--- config.mk ---
export PLATFORM = asap7
export DESIGN_NAME = vae_reparam_sampler_flat
export DESIGN_NICKNAME = d
export VERILOG_FILES = /design/src/rtl/vae_fixed_pkg.sv /design/src/rtl/vae_reparam_sampler_if.sv /design/src/rtl/vae_lfsr16.sv /design/src/rtl/vae_reparam_sampler.sv /design/src/flat_wrapper.sv
export SDC_FILE = /design/constraint.sdc
export NUM_CORES = 1
export LEC_CHECK = 0
export BUFFER_PORTS_ARGS = -buffer_cell BUFx2_ASAP7_75t_R
export CAP_MARGIN = 40
export CORE_MARGIN = 1
export CORE_UTILIZATION = 50
export CORNER = TC
export DETAILED_ROUTE_END_ITERATION = 7
export PLACE_DENSITY = 0.69
export SYNTH_ARGS = -nofsm -noshare
export SYNTH_HDL_FRONTEND = slang
export SYNTH_SLANG_ARGS = --single-unit
--- constraint.sdc ---
# times in ps, capacitances in fF
create_clock -name clk -period 970 [get_ports clk]
set_input_delay 0 -clock clk [delete_from_list [all_inputs] [get_ports clk]]
set_output_delay 0 -clock clk [all_outputs]
set_load 0.5 [all_outputs]
--- src/rtl/vae_fixed_pkg.sv ---
// Shared Q8.8 fixed-point constants and helpers for the VAE latent path.
// Also holds the Galois LFSR tap mask used by vae_lfsr16.
package vae_fixed_pkg;

    localparam int unsigned Q88_W    = 16;
    localparam int unsigned Q88_FRAC = 8;
    localparam int unsigned PROD_W   = 2 * Q88_W;
    localparam int unsigned SUM_W    = Q88_W + 1;
    localparam int unsigned IDX_W    = 4;
    localparam int unsigned LFSR_W   = 16;
    localparam int unsigned EPS_BITS = 10;

    localparam logic signed [Q88_W-1:0] Q88_MAX   = 16'sh7FFF;
    localparam logic signed [Q88_W-1:0] Q88_MIN   = 16'sh8000;
    localparam logic [LFSR_W-1:0]       LFSR_TAPS = 16'hB400;

    // Clamp a wide signed value into the Q8.8 range.
    function automatic logic signed [Q88_W-1:0] sat_q88(input logic signed [PROD_W-1:0] x);
        if (x > PROD_W'(Q88_MAX)) return Q88_MAX;
        if (x < PROD_W'(Q88_MIN)) return Q88_MIN;
        return Q88_W'(x);
    endfunction

    // Q16.16 -> Q8.8 with round-half-up; result still needs saturation.
    function automatic logic signed [PROD_W-1:0] round_q88(input logic signed [PROD_W-1:0] p);
        return (p + 32'sh80) >>> Q88_FRAC;
    endfunction

endpackage

--- src/rtl/vae_reparam_sampler_if.sv ---
// Stream interface of the reparameterisation sampler: latent input and z output.
// eps_in exists only when VAE_SAMPLER_LFSR_EN is undefined.
interface vae_reparam_sampler_if;
    import vae_fixed_pkg::*;

    logic                    in_valid;
    logic                    in_ready;
    logic signed [Q88_W-1:0] mu;
    logic signed [Q88_W-1:0] alfa;
`ifndef VAE_SAMPLER_LFSR_EN
    logic signed [Q88_W-1:0] eps_in;
`endif
    logic                    out_valid;
    logic                    out_ready;
    logic signed [Q88_W-1:0] z;
    logic [IDX_W-1:0]        out_idx;
    logic                    out_last;

`ifdef VAE_SAMPLER_LFSR_EN
    modport master (output in_valid, mu, alfa, out_ready,
                    input  in_ready, out_valid, z, out_idx, out_last);
    modport slave  (input  in_valid, mu, alfa, out_ready,
                    output in_ready, out_valid, z, out_idx, out_last);
`else
    modport master (output in_valid, mu, alfa, eps_in, out_ready,
                    input  in_ready, out_valid, z, out_idx, out_last);
    modport slave  (input  in_valid, mu, alfa, eps_in, out_ready,
                    output in_ready, out_valid, z, out_idx, out_last);
`endif

endinterface

--- src/rtl/vae_lfsr16.sv ---
// 16-bit Galois LFSR noise source; load restores SEED, advance steps once.
module vae_lfsr16
    import vae_fixed_pkg::*;
#(
    parameter logic [LFSR_W-1:0] SEED = 16'hACE1
) (
    input  logic              clk,
    input  logic              rst_n,
    input  logic              load,
    input  logic              advance,
    output logic [LFSR_W-1:0] state
);

    // Load wins over advance so the element accepted alongside a load still sees the old state.
    always_ff @(posedge clk or negedge rst_n) begin
        if (!rst_n) begin
            state <= SEED;
        end else if (load) begin
            state <= SEED;
        end else if (advance) begin
            state <= (state >> 1) ^ (state[0] ? LFSR_TAPS : '0);
        end
    end

endmodule

--- src/rtl/vae_reparam_sampler.sv ---
// Two-stage z = mu + alfa * eps sampler (Q8.8) with element index and end-of-frame tag.
// Build option VAE_SAMPLER_LFSR_EN: eps from internal LFSR instead of the eps_in port.
module vae_reparam_sampler
    import vae_fixed_pkg::*;
#(
    parameter int unsigned       N_ELEM    = 9,
    parameter logic [LFSR_W-1:0] LFSR_SEED = 16'hACE1
) (
    input  logic                  clk,
    input  logic                  rst_n,
    input  logic                  seed_load,
    vae_reparam_sampler_if.slave  io
);

    localparam logic [IDX_W-1:0] LAST_IDX = IDX_W'(N_ELEM - 1);

    logic                     en_c;
    logic                     xfer_c;
    logic signed [Q88_W-1:0]  eps_c;
    logic signed [PROD_W-1:0] prod_c;
    logic signed [Q88_W-1:0]  rnd_c;
    logic signed [SUM_W-1:0]  sum_c;
    logic signed [Q88_W-1:0]  z_c;

    logic [IDX_W-1:0]         cnt;
    logic                     s1_valid;
    logic signed [Q88_W-1:0]  s1_mu;
    logic signed [PROD_W-1:0] s1_prod;
    logic [IDX_W-1:0]         s1_idx;

    assign en_c        = !io.out_valid || io.out_ready;
    assign io.in_ready = en_c;
    assign xfer_c      = io.in_valid && en_c;

`ifdef VAE_SAMPLER_LFSR_EN
    logic [LFSR_W-1:0] lfsr_state;
    logic              unused_lfsr_hi;

    vae_lfsr16 #(.SEED(LFSR_SEED)) u_lfsr (
        .clk     (clk),
        .rst_n   (rst_n),
        .load    (seed_load),
        .advance (xfer_c),
        .state   (lfsr_state)
    );

    // Only the low bits form eps, giving a range of [-2, 2).
    assign eps_c          = {{(Q88_W-EPS_BITS){lfsr_state[EPS_BITS-1]}}, lfsr_state[EPS_BITS-1:0]};
    assign unused_lfsr_hi = ^lfsr_state[LFSR_W-1:EPS_BITS];
`else
    logic unused_seed;

    assign eps_c       = io.eps_in;
    assign unused_seed = ^LFSR_SEED;
`endif

    assign prod_c = PROD_W'(io.alfa) * PROD_W'(eps_c);
    assign rnd_c  = sat_q88(round_q88(s1_prod));
    assign sum_c  = SUM_W'(s1_mu) + SUM_W'(rnd_c);
    assign z_c    = sat_q88(PROD_W'(sum_c));

    // Element counter; seed_load restarts the frame after the current element.
    always_ff @(posedge clk or negedge rst_n) begin
        if (!rst_n) begin
            cnt <= '0;
        end else if (seed_load) begin
            cnt <= '0;
        end else if (xfer_c) begin
            cnt <= (cnt == LAST_IDX) ? '0 : cnt + 1'b1;
        end
    end

    // Stage 1: capture mu, full-precision product and index; data only moves on a transfer.
    always_ff @(posedge clk or negedge rst_n) begin
        if (!rst_n) begin
            s1_valid <= 1'b0;
            s1_mu    <= '0;
            s1_prod  <= '0;
            s1_idx   <= '0;
        end else if (en_c) begin
            s1_valid <= io.in_valid;
            if (io.in_valid) begin
                s1_mu   <= io.mu;
                s1_prod <= prod_c;
                s1_idx  <= cnt;
            end
        end
    end

    // Stage 2: rounded, saturated sum presented downstream.
    always_ff @(posedge clk or negedge rst_n) begin
        if (!rst_n) begin
            io.out_valid <= 1'b0;
            io.z         <= '0;
            io.out_idx   <= '0;
            io.out_last  <= 1'b0;
        end else if (en_c) begin
            io.out_valid <= s1_valid;
            if (s1_valid) begin
                io.z        <= z_c;
                io.out_idx  <= s1_idx;
                io.out_last <= (s1_idx == LAST_IDX);
            end
        end
    end

endmodule
--- src/flat_wrapper.sv ---
// flat-port wrapper written by rule: the top's interface ports become plain ports
module vae_reparam_sampler_flat import vae_fixed_pkg::*;
#(
    parameter int unsigned       N_ELEM    = 9,
    parameter logic [LFSR_W-1:0] LFSR_SEED = 16'hACE1
)
  (clk, rst_n, seed_load, io_in_valid, io_mu, io_alfa, io_eps_in, io_out_ready, io_in_ready, io_out_valid, io_z, io_out_idx, io_out_last);
  vae_reparam_sampler_if io_i ();
  input  logic clk;
  input  logic rst_n;
  input  logic seed_load;
  input wire logic [$bits(io_i.in_valid)-1:0] io_in_valid;
  input wire logic [$bits(io_i.mu)-1:0] io_mu;
  input wire logic [$bits(io_i.alfa)-1:0] io_alfa;
  input wire logic [$bits(io_i.eps_in)-1:0] io_eps_in;
  input wire logic [$bits(io_i.out_ready)-1:0] io_out_ready;
  output wire logic [$bits(io_i.in_ready)-1:0] io_in_ready;
  output wire logic [$bits(io_i.out_valid)-1:0] io_out_valid;
  output wire logic [$bits(io_i.z)-1:0] io_z;
  output wire logic [$bits(io_i.out_idx)-1:0] io_out_idx;
  output wire logic [$bits(io_i.out_last)-1:0] io_out_last;
  assign io_i.in_valid = io_in_valid;
  assign io_i.mu = io_mu;
  assign io_i.alfa = io_alfa;
  assign io_i.eps_in = io_eps_in;
  assign io_i.out_ready = io_out_ready;
  assign io_in_ready = io_i.in_ready;
  assign io_out_valid = io_i.out_valid;
  assign io_z = io_i.z;
  assign io_out_idx = io_i.out_idx;
  assign io_out_last = io_i.out_last;
  vae_reparam_sampler #(.N_ELEM(N_ELEM), .LFSR_SEED(LFSR_SEED)) u_core (.clk(clk), .rst_n(rst_n), .seed_load(seed_load), .io(io_i));
endmodule
==> impl_metrics.tcl, run 1 <==
set metrics [dict create \
    boundaryPins 76 \
    cts_tree "done" \
    fin_nets 2298 \
    wl_per_cell_um 1.77 \
    clock_path_buffers 2 \
    clk_latency_ps 64 \
    synth.area.top_cells "FAx1, DFFASRHQNx1, AND2x2" \
    grt_overflow 0 \
    multi_input_area_sq_um 162 \
    cpMostUsedCell "OR5x1" \
    grtUsageTotal_pct 9.52 \
    start_util_pct 50.8 \
    dp_hpwl_mm 3.30 \
    synthCells 1883 \
    rsz0062_at_grt "false" \
    crit_chain "OR5x1, OR5x1, OR4x1, AND2x4, OA31x2, OR3x1, AO32x1, AO21x1, AO21x1, OA211x2, OA211x2, OR5x1, NAND3x1, FAx1, BUFx3, OR2x2, AND2x2, INVx1, OR4x1, AND3x1" \
    syn_area_sq_um 215 \
    clk_pin_slew_ps 26 \
    numCtsBuffers 9 \
    critPathKind "flip-flop to flip-flop" \
    grt_pass1_vias 14200 \
    cts_max_level 3 \
    slew_headroom_pct 42.5 \
    drt_iter0_drc 352 \
    routed_wl_mm 3.84 \
    avgSynthCellArea_sq_um 0.114 \
    slowest_stage "OR5x1" \
    maxCapViolations 0 \
    ys.flop_type "DFFASRHQNx1" \
    worst-slew-pin-transition_ps 184 \
    n_fill_cell 2269 \
    final_hold_viol_count 0 \
    route.m4.wl_um 288 \
    wl_m2_mm 1.42 \
    skew_ps 4.79 \
    slowest_delay_ps 78 \
    ant_nets 0 \
    yosys.cell_types.count 39 \
    final-setup-viol-count 0 \
    yosysWarnings 1 \
    vias 14300 \
    n_antenna_cell 0 \
    period_share_pct 94.5 \
    cts_root_buffer "BUFx4" \
    max_freq_mhz 1090 \
    clock-sinks 72 \
    endpoint_kind "flip-flop" \
    tns_ps 0 \
    cts_setup_buffers 0 \
    worstPathRequired_ps 1028 \
    outcome "finished, final reports clean" \
    place.gp.congestion 0.561 \
    portBuffers 75 \
    synth-seq-cells 72 \
    final_layout_size_suffix_gt1_share_pct 37.7 \
    core_area_sq_um 424 \
    die_area_sq_um 518 \
    seq_area_sq_um 27.3 \
    dieHeight_um 22.8 \
    dr.pass1.iters 6 \
    ys_async_sr_fraction_pct 100 \
    critPathArrivalTime_ps 975 \
    synth.most_common_cell "INVx1" \
    wl_m3_mm 2.10 \
    slew_viol_final 0 \
    grt_max_degree 44 \
    fp-row-count 76 \
    hold_path.class "primary input to flip-flop" \
    crit_fanout 17 \
    drc 0 \
    yosysTopAreaCell "FAx1" \
    period_minus_slack_ps 916 \
    grt_pass1_wl_mm 6.67 \
    yosysTopAreaCellShare_pct 22.1 \
    die_w_um 22.8 \
    synth-seq-area-share_pct 12.7 \
    area_growth_pct 6.08 \
    ys_top_cells_by_count "INVx1, AND2x2, FAx1, XNOR2x2, BUFx2" \
    start_kind "flip-flop" \
    via_per_inst 6.59 \
]
what timing repair did:
action | in CTS | in global routing
endpoints found under the hold margin | 55 | 1
hold buffers | 58 | 1
gates resized for setup | 0 | 0
placed cells by master, fill, tap and decap left out, drive strengths merged:
| cell | count |
|---|---|
| AND2 | 246 |
| NAND2 | 87 |
| OA222 | 2 |
| OR5 | 11 |
| XOR2 | 52 |
| AOI211 | 2 |
| FA | 233 |
| OA21 | 65 |
| AO22 | 6 |
| AO21 | 69 |
| OAI21 | 28 |
| OA22 | 1 |
| OR3 | 44 |
| TIEHI | 72 |
| MAJ | 50 |
| AO211 | 4 |
| AOI221 | 2 |
| NOR2 | 78 |
| AO32 | 4 |
| OR2 | 39 |
| AND3 | 39 |
| XNOR2 | 106 |
| NAND3 | 4 |
| OA211 | 23 |
| AOI21 | 30 |
| AND5 | 4 |
| OAI22 | 2 |
| AOI22 | 7 |
| BUF | 156 |
| INV | 430 |
| DFFASRHQN | 72 |
| AND4 | 17 |
| AO31 | 3 |
| OR4 | 11 |
| OA31 | 8 |
| NOR3 | 10 |
worst max-delay path: cells and delay by family, from the launching register on:
kind	cells	cell delay (ps)
AND/OR/NAND/NOR	11	474
adder cells (fa/ha/maj)	1	67
flip-flops	1	77
AO/OA/AOI/OAI	6	224
buffers and inverters	2	62
cell type report:
type / instances / share of cell area [%]
clock buffer: 11 / 0.523
clock inverter: 5 / 0.211
inverter: 425 / 8.14
multi-input combinational: 1287 / 71.0
sequential: 72 / 11.9
tap: 152 / 1.94
tie: 72 / 1.38
timing repair buffer: 145 / 4.85
per-layer routing:
metal  part of all wire, %  up-vias  global-route usage (%)
M7                       0        -                       0
M4                     7.5       37                    1.20
M5                    0.86        0                   0.880
M2                      37     8223                    22.4
M1                       -     5429                       -
M3                      55      606                    21.3
M6                       0        0                       0
cell families after synthesis:
family | count (synthesis) | share of synthesized area [%]
other cells | 1 | 0.0203
xor+xnor | 158 | 11.8
compound gates | 256 | 13.6
buf+inv | 523 | 12.0
fa+ha+maj | 283 | 25.1
flops | 72 | 12.7
simple gates | 590 | 24.8
path summary, 6_finish.rpt:
check                                  start                   end  slack, ps  cells after the start
setup reg to reg           u_core.s1_prod[9]       u_core.io.z[13]         54                     20
hold / removal                   io_in_valid    u_core.s1_prod[23]          3                      4
hold reg to reg               u_core.io.z[7]        u_core.io.z[7]         57                      1
max in group asynchronous              rst_n       u_core.s1_mu[9]        900                      6
min in group asynchronous              rst_n  u_core.io.out_idx[1]          7                      6
setup / recovery           u_core.s1_prod[9]       u_core.io.z[13]         54                     20
flip-flops by register name, summed over array words and instances, names as in the netlist:
register and flops:
u_core.s1_valid 1, u_core.io.out_valid 1, u_core.s1_idx 4, u_core.cnt 4, u_core.s1_prod 25, u_core.s1_mu 16
u_core.io.out_idx 4, u_core.io.z 16, u_core.io.out_last 1
metrics by stage:
| step | std cells | utilization [%] | cell area (sq um) | hold slack [ps] | setup WS, ps |
|---|---|---|---|---|---|
| 3_5_place_dp | 2094 | 52.4 | 223 | 25.3 | 65.7 |
| 4_1_cts | 2168 | 53.8 | 228 | 2.38 | 58.0 |
| 2_1_floorplan | 1954 | - | 219 | -21.2 | 119 |
| 6_report | 2169 | 53.9 | 229 | 2.63 | 53.8 |
| 5_1_grt | 2169 | 53.9 | 229 | 0.0834 | 26.4 |
| 3_3_place_gp | 2093 | 52.3 | 222 | 25.2 | 79.6 |
Power of run 1 is left out: the tool's default activity adds up to more than one toggle a clock period on the data nets, which glitch-free logic cannot reach.
==> run 2: changes to the inputs <==
--- a/config.mk
+++ b/config.mk
@@ -14,4 +14,6 @@
 export PLACE_DENSITY = 0.69
 export SYNTH_ARGS = -nofsm -noshare
 export SYNTH_HDL_FRONTEND = slang
+export SYNTH_HIERARCHICAL = 1
+export SYNTH_MINIMUM_KEEP_SIZE = 0
 export SYNTH_SLANG_ARGS = --single-unit
==> constraint.sdc (replaced) <==
# times in ps, capacitances in fF
create_clock -name clk -period 970 [get_ports clk]
set_input_delay 194 -clock clk [delete_from_list [all_inputs] [get_ports clk]]
set_output_delay 194 -clock clk [all_outputs]
set_load 0.5 [all_outputs]
==> run 2 against run 1 <==
  * Design area down 1.1%
  * Non-clock buffer count decreased by 15
  * Count of clock-buffer cells in the layout is 2 higher
  * Synthesized area is 1.2% lower
  * Synthesized cell count decreased by 1.9%
  * Wire length grew 6.1%
==> impl_metrics.tcl, run 2 <==
set metrics [dict create \
    synth-xor-area-share_pct 12.5 \
    fp-row-count 76 \
    yosysTopAreaCell "FAx1" \
    ys.flop_type "DFFASRHQNx1" \
    synthCells 1848 \
    avgSynthCellArea_sq_um 0.115 \
    synth_fa_ha_area_share_pct 25.3 \
    dr.pass1.iters 4 \
    final_hold_viol_count 0 \
    synth.most_common_cell "INVx1" \
    final_cell_area_sq_um 226 \
    crit_fanout 11 \
    fin_nets 2252 \
    place.gp.congestion 0.593 \
    maxCapViolations 0 \
    fin_cells 2126 \
    final_layout_size_suffix_gt1_share_pct 38.4 \
    largest_register_ffs 25 \
    dp_hpwl_mm 3.48 \
    n_fill_cell 2243 \
    synth-seq-cells 72 \
    hold_path.class "flip-flop to flip-flop" \
    multi_input_area_sq_um 160 \
    grtUsagem2_pct 24.0 \
    worst-slew-pin-transition_ps 218 \
    cts_max_level 3 \
    grtUsagem4_pct 1.28 \
    clk_pin_slew_ps 23 \
    clk_latency_ps 65 \
    period_minus_slack_ps 932 \
    portBuffers 75 \
    routed_wl_mm 4.07 \
    rsz0062_at_grt "false" \
    largest_register "u_core/s1_prod" \
    grt_pass1_vias 14000 \
    grtUsageTotal_pct 10.0 \
    area_growth_pct 6.21 \
    tns_ps 0 \
    synth-simple-area-share_pct 23.4 \
    numCtsBuffers 9 \
    die_w_um 22.6 \
    grt_overflow 0 \
    cts_root_buffer "BUFx4" \
    ant_nets 0 \
    clock_path_buffers 2 \
    outcome "finished, final reports clean" \
    drc 0 \
    yosysWarnings 33 \
    final-setup-viol-count 0 \
    syn_area_sq_um 213 \
    cts_hold_buf 0 \
    synth-seq-area-share_pct 12.8 \
    grt_max_degree 50 \
    layout_common_cells "INVx1, AND2x2, FAx1" \
    grt_util_m3_pct 22.1 \
    ys_top_cells_by_count "INVx1, AND2x2, FAx1, XNOR2x2, BUFx2" \
    slew_headroom_pct 32.0 \
    yosysTopAreaCellShare_pct 22.1 \
    worstPathRequired_ps 1016 \
    synth_comb_area_leader "adder cells" \
    yosys.cell_types.count 42 \
    clock-sinks 72 \
    slew_viol_final 0 \
    boundaryPins 76 \
    synth_compound_area_share_pct 13.8 \
    critPathArrivalTime_ps 978 \
    period_share_pct 96.1 \
    dp_cells 2108 \
    post-route-util_pct 53.5 \
    skew_ps 4.70 \
    start_util_pct 50.4 \
    ys_async_sr_fraction_pct 100 \
    endpoint_kind "flip-flop" \
    drt_iter0_drc 318 \
    synth.area.top_cells "FAx1, DFFASRHQNx1, AND2x2" \
    start_kind "primary input" \
    seq_area_sq_um 27.3 \
    max_freq_mhz 1070 \
    cts_tree "done" \
    vias 14400 \
    core_area_sq_um 422 \
    dpl_cell_area_sq_um 224 \
    mostFrequentLayoutCell "INVx1" \
    gr-max-usage-layer "M2" \
    reg_top3 "u_core/s1_prod x25, u_core/io.z x16, u_core/s1_mu x16" \
    wl_per_cell_um 1.92 \
    via_per_inst 6.78 \
    critPathKind "primary input to flip-flop" \
    dieHeight_um 22.6 \
    grt_pass1_wl_mm 6.84 \
    die_area_sq_um 512 \
    n_antenna_cell 0 \
]
[run 2: cell types whose count changed after synthesis, moves of 13 or more]
cell,change
OA211x2,-13
XOR2x2,+13
AND2x2,+28
NOR2x1,-18
NAND2x1,-24
OR3x1,-13
[run 2: area by class of cell]
cell class | count | share of cell area, %
clock buffers | 13 | 0.684
clock inverters | 3 | 0.123
inverters | 431 | 8.34
multi-input cells | 1253 | 70.6
flip-flops and latches | 72 | 12.1
well taps | 152 | 1.96
tie cells | 72 | 1.39
repair buffers | 130 | 4.78
[run 2: cell families after synthesis]
group / count (synthesis)
simple gates: 557
compound gates: 248
flops: 72
fa+ha+maj: 282
xor+xnor: 166
buf+inv: 522
other cells: 1
[run 2: layer usage]
| metal | part of all wire (%) | wire, um |
|---|---|---|
| M2 | 37 | 1520 |
| M3 | 54 | 2190 |
| M6 | 0 | 0 |
| M7 | 0 | 0 |
| M4 | 7.9 | 321 |
| M5 | 1.1 | 44 |
[run 2: worst paths after layout]
kind | startpoint | cells after the start | endpoint | slack, ps
max in group asynchronous | rst_n | 3 | u_core/s1_prod[14] | 729
min | u_core/io.z[12] | 1 | u_core/io.z[12] | 56
min reg2reg | u_core/io.z[12] | 1 | u_core/io.z[12] | 56
max reg2reg | u_core/s1_prod[10] | 20 | u_core/io.z[14] | 72
min in group asynchronous | rst_n | 2 | u_core/io.out_idx[1] | 152
max | io_eps_in[6] | 19 | u_core/s1_prod[31] | 38
[run 2: repair_timing]
item,4_1_cts,5_1_grt
setup endpoints to repair,0,1
setup buffers,0,2
gates resized for setup,0,0
[run 2: through the flow]
stage,hold WS [ps],setup slack (ps)
5_1_grt,59.2,3.06
2_1_floorplan,55.2,-13.0
3_5_place_dp,57.3,-61.3
6_report,56.2,37.5
4_1_cts,56.6,8.65
3_3_place_gp,57.0,-37.9
[run 2: critical path, cell delays in order]
cell,delay (ps)
BUFx2,30
AND2x2,33
FAx1,42
INVx1,20
FAx1,67
FAx1,78
FAx1,55
INVx1,23
FAx1,43
INVx1,20
FAx1,105
XOR2x2,60
NAND2x1,14
OR4x1,38
OA21x2,31
OA211x2,39
OA211x2,34
XNOR2x2,29
AO21x1,18
Power of run 2 is left out for the same reason.
